**src/rtl/req_agent4.sv**
```systemverilog
// Client-side request agent for the 4-way priority selector: per-client pending counters, grant checking, optional starvation guard.
// Define REQ_AGENT_STARVE_GUARD_EN to build the wait counters and starvation masking.
module req_agent4 #(
    parameter int unsigned CNT_W        = 3,
    parameter int unsigned STARVE_LIMIT = 15
) (
    input  logic       clock,
    input  logic       reset,
    input  logic [3:0] push,
    input  logic [3:0] gnt,
    output logic [3:0] req,
    output logic       en,
    output logic [3:0] full,
    output logic [3:0] drop,
    output logic       gnt_err,
    output logic [3:0] starve
);

    logic [CNT_W-1:0] cnt [4];
    logic [3:0]       req_raw;
    logic [3:0]       g;
    logic             gnt_onehot;
    logic             legal;

    always_comb begin
        req_raw = '0;
        full    = '0;
        for (int unsigned i = 0; i < 4; i++) begin
            req_raw[i] = (cnt[i] != '0);
            full[i]    = (cnt[i] == '1);
        end
    end

`ifdef REQ_AGENT_STARVE_GUARD_EN
    logic [7:0] wait_cnt [4];

    always_comb begin
        starve = '0;
        for (int unsigned i = 0; i < 4; i++) begin
            starve[i] = (wait_cnt[i] == 8'(STARVE_LIMIT));
        end
        // Only starved clients are presented while any client is starved.
        req = (|starve) ? (req_raw & starve) : req_raw;
    end

    always_ff @(posedge clock) begin
        if (reset) begin
            for (int unsigned i = 0; i < 4; i++) begin
                wait_cnt[i] <= '0;
            end
        end else begin
            for (int unsigned i = 0; i < 4; i++) begin
                if (cnt[i] == '0 || g[i]) begin
                    wait_cnt[i] <= '0;
                end else if (req_raw[i] && wait_cnt[i] != 8'(STARVE_LIMIT)) begin
                    wait_cnt[i] <= wait_cnt[i] + 8'd1;
                end
            end
        end
    end
`else
    always_comb begin
        starve = '0;
        req    = req_raw;
    end
`endif

    always_comb begin
        en         = |req;
        gnt_onehot = (gnt != '0) && ((gnt & (gnt - 4'd1)) == '0);
        legal      = (gnt == '0) || (gnt_onehot && en && ((gnt & req) != '0));
        g          = legal ? gnt : '0;
    end

    always_ff @(posedge clock) begin
        if (reset) begin
            for (int unsigned i = 0; i < 4; i++) begin
                cnt[i] <= '0;
            end
            drop    <= '0;
            gnt_err <= 1'b0;
        end else begin
            gnt_err <= ~legal;
            for (int unsigned i = 0; i < 4; i++) begin
                case ({push[i], g[i]})
                    2'b10: begin
                        if (full[i]) begin
                            drop[i] <= 1'b1;
                        end else begin
                            cnt[i] <= cnt[i] + CNT_W'(1);
                        end
                    end
                    2'b01:   cnt[i] <= cnt[i] - CNT_W'(1);
                    default: cnt[i] <= cnt[i];
                endcase
            end
        end
    end

endmodule

```
**config.mk**
```make
export PLATFORM = asap7
export DESIGN_NAME = req_agent4
export DESIGN_NICKNAME = d
export VERILOG_FILES = /design/src/rtl/req_agent4.sv
export SDC_FILE = /design/constraint.sdc
export NUM_CORES = 1
export LEC_CHECK = 0
export BUFFER_PORTS_ARGS = -buffer_cell BUFx2_ASAP7_75t_R
export CAP_MARGIN = 20
export CORE_ASPECT_RATIO = 0.75
export CORE_MARGIN = 1
export CORE_UTILIZATION = 44
export CORNER = BC
export DETAILED_ROUTE_END_ITERATION = 12
export PLACE_DENSITY = 0.68
export SYNTH_ARGS = -nofsm -noshare
export SYNTH_HDL_FRONTEND = slang
export SYNTH_SLANG_ARGS = --single-unit
```
**constraint.sdc**
```tcl
# times in ps, capacitances in fF
create_clock -name clock -period 185 [get_ports clock]
set_input_delay 9.25 -clock clock [delete_from_list [all_inputs] [get_ports clock]]
set_output_delay 9.25 -clock clock [all_outputs]
set_load 0.5 [all_outputs]
```
* Word level (Yosys, flattened, before mapping)
Memories as Yosys holds them, arrays and structs flattened.
Index checks and enable logic that the tools add are counted.
W data, S select, Z words.
** Storage, ports and cells
- Flip-flop bits (word level) :: 5
- Memory bits (writable) :: 12
- Input port bits :: 10
- Output and inout bits :: 18
- Word-level logic and storage cells :: 118
- Memories :: 1
** Cells by class
- Add/subtract/negate cells :: 9
- Eq/ne operators :: 12
- Muxes and demuxes :: 55
- Bitwise operators :: 15
- Reduce and logical (&&, ||, !) cells :: 21
** Memories
- cnt :: words 4, bits a word 3, read ports 4, clocked after Yosys merged registers in 0, wr ports 4, RTL line 19 : logic [CNT_W-1:0] cnt [4];
** Operators with widths (count)
- $mux W1 :: 42
- $mux W3 :: 12
- $add A3 B1 Y3 const B :: 4
- $eq A3 B3 Y1 const B :: 4
- $or A1 B1 Y1 :: 12
- $reduce_bool A3 Y1 :: 4
- $sub A3 B1 Y3 const B :: 4
- $and A4 B4 Y4 :: 2
- $eq A2 B1 Y1 const B :: 4
- $eq A2 B2 Y1 const B :: 4
- $logic_not A4 Y1 :: 2
- $reduce_and A2 Y1 :: 4
- $reduce_bool A4 Y1 :: 2
- $reduce_or A2 Y1 :: 4
- $mux W4 :: 1
- $reduce_or A4 Y1 :: 1
- $sub A4 B1 Y4 const B :: 1
- $logic_and A1 B1 Y1 :: 3
- $logic_or A1 B1 Y1 :: 1
- $not A1 Y1 :: 1

* Depth between registers and ports, before layout
Gate-level depths: netlist of the first run.
- Depth in word-level cells :: 15
- Mapped depth :: 7
- Depth with buffers taken out :: 5

* Least setup slack after synthesis of the first run
OpenSTA, ideal clock, no wires.
- Kind :: register to register
- From :: memory cnt[0][1]
- To :: memory cnt[1][2]
- Library setup time :: 10.1 ps
- Arrival :: 181.3 ps
- Required time :: 174.9 ps
- Setup slack :: -6.4 ps
- Stages on the path, launching flop included :: 6
- Buffers on the path :: 0
- Clock period less this slack :: 191.4 ps
- Cell sequence :: DFFHQNx1 > NAND3x2 > AOI22x1 > OR4x1 > OR4x1 > OA211x2
** RTL lines (RTL line)
- start, declared :: 19

==> results of run 1 <==
[through the flow]
step / instance area, µm² / utilization (%)
2_1_floorplan: 19.8 / -
4_1_cts: 23.7 / 54.6
6_report: 24.0 / 55.2
3_5_place_dp: 23.1 / 53.2
3_3_place_gp: 23.1 / 53.2
5_1_grt: 24.0 / 55.2
[sequential cells by signal, indices dropped and copies added, names as in the netlist]
name and cells:
gnt_err 1, drop 4, cnt 12
[per-layer routing]
layer  GRT usage, %  share of wire, %  wire length [µm]
M4             2.52               8.4                33
M2             14.1                40               156
M5             1.93               3.6                14
M6                0                 0                 0
M7                0                 0                 0
M3             12.9                48               186
[layout by cell type (no fill, tap or decap), types with 4 or more instances in the layout]
master,n
BUFx2,28
AND4x1,4
AO21x1,10
AOI21x1,4
AND2x2,13
OR3x1,4
OR2x2,6
BUFx3,19
OA211x2,7
DFFHQNx1,14
NOR2x1,6
NAND3x2,4
AND3x1,7
OA21x2,4
INVx1,25
TIELOx1,4
[cells in the mapped netlist (2+ instances only)]
master	count	share of area, %
OR4x1	4	2.1
AOI22x1	2	1.5
AOI211x1	3	2.7
AO22x1	3	2.0
BUFx2	8	3.0
BUFx6f	3	2.2
NAND2x1	2	0.89
AND4x1	4	2.1
NAND3x2	4	6.0
OR5x1	3	1.8
AO22x2	2	1.5
OR3x1	4	1.8
DFFHQNx1	17	25
NOR2x1	6	2.7
OA21x2	4	2.1
AO21x1	10	4.5
OA211x2	7	4.2
AND2x2	13	5.8
AND3x1	7	3.1
INVx1	25	5.6
AND5x1	4	2.4
OR2x2	6	2.7
AOI221x1	3	3.1
AOI21x1	4	2.4
[final cells by class]
cell class | instances | area (µm²)
fill | 251 | 19.5
multi-input combinational | 105 | 12.6
sequential | 17 | 5.00
timing repair buffer | 44 | 3.48
tap | 42 | 1.22
inverter | 25 | 1.09
clock buffer | 4 | 0.452
tie | 4 | 0.175
[cell families after synthesis]
| kind of cell | share of synthesized area [%] |
|---|---|
| compound gates | 30.1 |
| other cells | 0.223 |
| buf+inv | 11.2 |
| simple gates | 33.1 |
| flops | 25.3 |
[what timing repair did]
action / in CTS / in global routing
setup buffers: 0 / 1
hold endpoints to repair: 5 / 0
hold buffers: 2 / 0
resized for setup: 0 / 1
endpoints found under the setup margin: 0 / 2
[how the worst max path moves through the flow]
stage / start / end / depth (start not counted)
2_1_floorplan: cnt[0][1]$_SDFFCE_PN0P_ / cnt[1][2]$_SDFFCE_PN0P_ / 5
3_3_place_gp: cnt[0][0]$_SDFFCE_PN0P_ / cnt[3][1]$_DFFE_PP_ / 6
3_5_place_dp: cnt[0][0]$_SDFFCE_PN0P_ / cnt[3][1]$_DFFE_PP_ / 6
4_1_cts: cnt[0][0]$_SDFFCE_PN0P_ / cnt[2][2]$_SDFFCE_PN0P_ / 6
5_1_grt: cnt[0][0]$_SDFFCE_PN0P_ / cnt[3][1]$_DFFE_PP_ / 6
6_report: cnt[0][0]$_SDFFCE_PN0P_ / cnt[3][1]$_DFFE_PP_ / 6
[power breakdown]
group	switching, mW	leakage (nW)	internal (mW)
registers	0.0100	2.90	0.149
logic	0.0650	12.3	0.0681
clock network	0.0499	0.359	0.0584
total	0.125	15.6	0.275
[worst register-to-register path, stage delays in order, from the launching register on]
cell      delay [ps]
DFFHQNx1          50
NAND3x2           12
BUFx3             16
OR4x2             34
AND5x2            25
AO32x1            23
OA211x2           22
==> metrics, run 1 <==
status completed; std cell rows 21; flops & latches, synth 17; maxcap violations 0; Layout Skew 3.56 ps; syn avg cell area 0.122 µm²; cell count of the worst reg-to-reg path 6; gr ovfl total 0; Tot Pwr 400 µW; Critical Path AT 216 ps; CP Max Fanout 3; Crit path max-delay family simple AND/OR/NAND/NOR gates; Post-synth ARST share 0%; clk buf depth 2; worst setup margin 4.93 ps; Final nets 210; f_max 5550 MHz; YS warnings 1; share of cells above drive strength 1 48.2%; Post-Synthesis Cells 160; static leakage 15.6 nW; crit path capture type flip-flop; placed cells 234; Slew HR 80.1%; Hold Path End drop[2]$_SDFFE_PP0P_; Seq/Total Area, Yosys 25.3%; Inserted Diodes 0; Buf+Inv Stages, Crit Path 1; Synth Cell Area 19.6 µm²; CP Class reg2reg; Slew Viols, Final 0; Worst R2R Setup Slack 5 ps; htree depth 1; TritonRoute pass-1 iters 2; via/cell ratio 6.58; Starting Density 45.0%; crit-path cells NAND3x2 -> BUFx3 -> OR4x2 -> AND5x2 -> AO32x1 -> OA211x2; Tmin final 180 ps; RSZ-0062 raised after global routing false; vias in the first global route 1460; RR Endpoint cnt[3][1]$_DFFE_PP_; Worst-path clk slew 26 ps; worst skew pair latency 35 ps; Layout area overhead 22.6%; Least-Margin Pin Slew 63.6 ps; reg2reg start cnt[0][0]$_SDFFCE_PN0P_; first-pass GRT wire length 637 µm; TritonCTS clock tree done; Cell variety after synth 36; Setup WS pre-CTS 2.26 ps; worst hold slack 1.58 ps; crit path launch type flip-flop; initial DRC count 43; slowest stage delay, CP 50 ps; io pins 28; Final Cycle Share 97.3%; Residual DRC 0; worst hold stages 3; DIE AREA 75.5 µm²; detailed-route via count 1586; I/O Buffers 23; Worst EP required 221 ps; Hold Path Class in2reg; RePlAce Congestion 0.518; width of the die 9.70 µm; Top FF cell, synth DFFHQNx1; clock root cell BUFx2; pin count of the biggest net entering global routing 13; cts bufs inserted 3; final hold vios 0; Worst Hold Launch push[2]; slowest cell on the critical path DFFHQNx1; final setup vio count 0; post-DR wirelength/cell 1.62 µm; power per cell area 16700 mW/mm²; core area 43.5 µm²; CTS sink count 17; DP HPWL 310 µm; remaining antenna violation count 0; Die H 7.78 µm; DRT Wirelength 391 µm; VDD IR max 3.81 mV; non-filler cells, final 241; GRT Total Usage 6.47%; final setup TNS 0 ps
No activity file was read; power rests on OpenSTA's default activity.
==> inputs of run 2 (changes only) <==
Settings changed: CORE_UTILIZATION 44 to 51, PLACE_DENSITY 0.68 to 0.77.
==> run 2 against run 1 <==
  * Via count fell by 1.1%
  * Maximum frequency fell by 0.22%
  * Cell count fell by 3.3%
  * Die area fell by 11%
  * Worst setup slack got worse by 0.40 ps
  * Non-clock buffer count fell by 4
  * Core utilization rose by 8.4 points
  * Register-to-register slack barely moved
  * Sequential share of layout area rose by 0.65 points
  * Total power fell by 9.5%
  * Sequential power barely moved
==> metrics, run 2 (synthesized netlist as in run 1, its figures left out) <==
GRT Total Usage 7.12%; detailed-route via count 1569; Seq pwr share 43.8%; Worst Hold Launch push[0]; Worst R2R Setup Slack 5 ps; TritonCTS clock tree done; reg2reg start cnt[1][2]$_SDFFCE_PN0P_; Die H 7.37 µm; share of cells above drive strength 1 46.7%; most common cell after layout, fill and taps aside BUFx2; Internal 244 µW; core area 36.6 µm²; htree depth 1; CTS resizes 0; CP Max Fanout 4; gr ovfl total 0; Tmin final 180 ps; post-DR wirelength/cell 1.59 µm; TritonRoute pass-1 iters 2; first-pass GRT wire length 620 µm; Hold Path Class in2reg; via/cell ratio 6.73; slowest cell on the critical path DFFHQNx1; Worst setup startpoint cnt[1][2]$_SDFFCE_PN0P_; Least-Margin Pin Slew 62.8 ps; worst hold stages 3; final hold vios 0; static leakage 15.1 nW; std cell rows 19; worst skew pair latency 33 ps; Tot Pwr 362 µW; Layout area overhead 18.8%; RePlAce Congestion 0.501; Final nets 206; RR Endpoint cnt[0][1]$_SDFFCE_PN0P_; vias in the first global route 1530; Top Registers cnt x12, drop x4, gnt_err x1; Worst-path clk slew 21 ps; remaining antenna violation count 0; f_max 5540 MHz; RSZ-0062 raised after global routing false; maxcap violations 0; slowest stage delay, CP 47 ps; Crit path max-delay family simple AND/OR/NAND/NOR gates; crit path capture type flip-flop; DIE AREA 67.4 µm²; CTS sink count 17; VDD IR max 3.85 mV; combinational power share 36.0%; Final Cycle Share 97.6%; DP HPWL 302 µm; Hold Path End drop[0]$_SDFFE_PP0P_; worst hold slack 2.20 ps; CP Class reg2reg; DRT Wirelength 371 µm; final setup vio count 0; non-filler cells, final 233; Net Sw Power 118 µW; Layout Skew 2.22 ps; Starting Density 53.5%; Residual DRC 0; Worst EP required 212 ps; Setup WS pre-CTS -0.193 ps; clock network fraction of total power 20.2%; io pins 28; width of the die 9.15 µm; placed cells 226; Slew HR 80.4%; I/O Buffers 23; cts bufs inserted 3; crit path launch type flip-flop; Slew Viols, Final 0; Inserted Diodes 0; Reg with most FFs cnt; Buf+Inv Stages, Crit Path 1; clock root cell BUFx2; crit-path cells NAND3x2 -> AO22x2 -> BUFx6f -> AND4x1 -> OR5x1 -> AND4x1; clk buf depth 2; Net Sw Frac 32.7%; worst setup margin 4.53 ps; pin count of the biggest net entering global routing 13; commonest non-fill, non-tap cells in the layout 28 x BUFx2, 25 x INVx1, 15 x BUFx3; initial DRC count 17; max FFs per register 12; Critical Path AT 208 ps; cell count of the worst reg-to-reg path 6; status completed; CP most frequent cell AND4x1; power per cell area 15600 mW/mm²
-- run 2: cell count changes in the layout (fill, tap and decap cells not counted) --
cell and delta:
BUFx6f +1, BUFx3 -4, AND5x1 +1, BUFx12 -1, AND5x2 -1
-- run 2: routing by layer --
metal  global-route usage, %  routed length [µm]
M2                      13.9                 140
M3                      15.4                 182
M4                      3.10                  33
M5                      2.11                  15
M6                         0                   0
M7                         0                   0
-- run 2: repair_timing --
action,4_1_cts,5_1_grt
setup buffers,0,2
hold endpoints to repair,4,0
endpoints found under the setup margin,0,1
hold buffers,1,0
-- run 2: layout make-up --
type,count,area [µm²]
multi-input cells,105,12.4
flip-flops and latches,17,5.00
well taps,38,1.11
tie cells,4,0.175
fillers,211,13.3
inverters,25,1.09
clock buffers,4,0.292
repair buffers,40,3.21
-- run 2: power by group through the flow --
stage,clock network [mW],registers (mW),logic [mW]
global route,0.0790,0.159,0.136
floorplan,0,0.164,0.0960
finish,0.0732,0.159,0.131
global placement,0,0.164,0.124
detailed placement,0,0.164,0.126
CTS,0.0747,0.159,0.127
-- run 2: worst reg2reg max path, stage by stage (launching register included) --
cell and delay [ps]:
DFFHQNx1 47, NAND3x2 22, AO22x2 25, BUFx6f 14
AND4x1 27, OR5x1 18, AND4x1 22
-- run 2: stage by stage --
step                      setup TNS [ps]  instance area, µm²  utilization, %
after floorplan                    -1.71                19.8               -
final                                  0                23.3            63.6
after CTS                              0                23.0            63.0
after detailed placement          -0.193                22.7            62.0
after global routing                   0                23.3            63.6
after global placement                 0                22.7            62.0
-- run 2: how the worst max path moves through the flow --
stage	slack (ps)	cells past startpoint	endpoint
2_1_floorplan	-2	5	cnt[1][2]$_SDFFCE_PN0P_
3_3_place_gp	2	5	cnt[1][2]$_SDFFCE_PN0P_
3_5_place_dp	-0.2	5	cnt[1][2]$_SDFFCE_PN0P_
4_1_cts	3	6	cnt[2][2]$_SDFFCE_PN0P_
5_1_grt	0.2	6	cnt[2][2]$_SDFFCE_PN0P_
6_report	5	6	cnt[0][1]$_SDFFCE_PN0P_
==> inputs of run 3 (changes only) <==
Settings changed: GPL_TIMING_DRIVEN set to 0.
==> run 3 against run 2 <==
  * Cell count rose by 3.9%
  * Critical path type unchanged
  * Die area did not move
  * Sequential cell count is the same
  * Sequential share of layout area down 0.84 points
  * Combinational power up 7%
  * Maximum frequency is 1.9% lower
  * Register-to-register slack got worse by 4 ps
==> metrics, run 3 (synthesized netlist as in run 1, its figures left out) <==
crit path capture type flip-flop; static leakage 16.2 nW; share of cells above drive strength 1 50.0%; Final Cycle Share 99.5%; Tmin final 184 ps; crit path launch type flip-flop; via/cell ratio 6.52; Die H 7.37 µm; Critical Path AT 221 ps; worst skew pair latency 35 ps; initial DRC count 33; most common cell after layout, fill and taps aside BUFx2; final hold vios 0; TritonRoute pass-1 iters 3; commonest non-fill, non-tap cells in the layout 35 x BUFx2, 25 x INVx1, 13 x AND2x2; I/O Buffers 21; gr ovfl total 0; TritonCTS clock tree done; cts bufs inserted 3; pin count of the biggest net entering global routing 11; status completed; remaining antenna violation count 0; core area 36.6 µm²; CP Max Fanout 6; DRT Wirelength 390 µm; worst hold slack 3.13 ps; Filler cells 204; power per cell area 16700 mW/mm²; Top Registers cnt x12, drop x4, gnt_err x1; Inserted Diodes 0; VDD IR max 3.82 mV; Starting Density 53.5%; area occupied by multi-input gates 12.4 µm²; final setup vio count 0; max FFs per register 12; clock root cell BUFx2; Worst EP required 222 ps; detailed-route via count 1578; Layout Skew 3.64 ps; RSZ-0062 raised after global routing true; Hold Path Class in2reg; Reg with most FFs cnt; Least-Margin Pin Slew 47.4 ps; GRT Total Usage 7.19%; maxcap violations 0; DIE AREA 67.4 µm²; Layout area overhead 24.4%; vias in the first global route 1483; std cell rows 19; Residual DRC 0; Storage cell area 5.03 µm²; htree depth 1; first-pass GRT wire length 634 µm; width of the die 9.15 µm; Worst-path clk slew 25 ps; RePlAce Congestion 0.500; Slew HR 85.2%; f_max 5430 MHz; Final nets 215; clk buf depth 2; io pins 28; CP Class reg2reg; final setup TNS 0 ps; CTS sink count 17; Slew Viols, Final 0; DP HPWL 285 µm; post-DR wirelength/cell 1.61 µm
[run 3: layer usage]
metal / vias up / wire, µm / track usage (%)
M1: 652 / - / -
M2: 830 / 145 / 14.1
M3: 76 / 197 / 15.4
M4: 20 / 28 / 2.80
M5: 0 / 18 / 2.52
M6: 0 / 0 / 0
M7: - / 0 / 0
[run 3: layout make-up]
cell class              instances  area share [%]
well taps                      38            4.55
flip-flops and latches         17            20.6
repair buffers                 37            12.1
multi-input cells             105            50.9
inverters                      25            4.49
clock buffers                   4            1.86
plain buffers                  12            4.79
tie cells                       4           0.718
[run 3: path summary, 6_finish.rpt]
path | cells past startpoint | from | slack, ps | to
max | 6 | cnt[0][0]$_SDFFCE_PN0P_ | 0.9 | cnt[1][2]$_SDFFCE_PN0P_
min | 3 | push[1] | 3 | drop[1]$_SDFFE_PP0P_
max reg2reg | 6 | cnt[0][0]$_SDFFCE_PN0P_ | 0.9 | cnt[1][2]$_SDFFCE_PN0P_
min reg2reg | 1 | drop[3]$_SDFFE_PP0P_ | 37 | drop[3]$_SDFFE_PP0P_
[run 3: where the power goes]
part,leakage [nW],switching [mW],internal [mW]
Sequential,2.98,0.00934,0.149
Clock,0.359,0.0496,0.0584
Combinational,12.9,0.0662,0.0735
Total,16.2,0.125,0.281
[run 3: critical path, stage by stage (launching register included)]
cell and delay [ps]:
DFFHQNx1 41, BUFx6f 17, NAND3x2 16, AOI22x1 14, OR4x2 41, OR4x1 28
OA211x2 27
[run 3: repair_timing]
action,in CTS,in global routing
setup buffers,4,9
pin swaps,3,7
gates resized for setup,4,0
gates cloned,0,1
hold buffers,2,0
setup endpoints to repair,5,3
endpoints found under the hold margin,2,0
[run 3: per-stage QoR]
step / cell area [µm²] / std cells / setup slack (ps) / util [%] / power (mW)
6_report: 24.4 / 242 / 0.941 / 66.6 / 0.406
5_1_grt: 24.4 / 242 / -3.17 / 66.6 / 0.417
4_1_cts: 23.4 / 232 / -0.0335 / 64.1 / 0.396
3_5_place_dp: 22.4 / 222 / -11.2 / 61.3 / 0.284
3_3_place_gp: 22.4 / 222 / -7.38 / 61.3 / 0.282
2_1_floorplan: 19.8 / 163 / -1.71 / - / 0.260
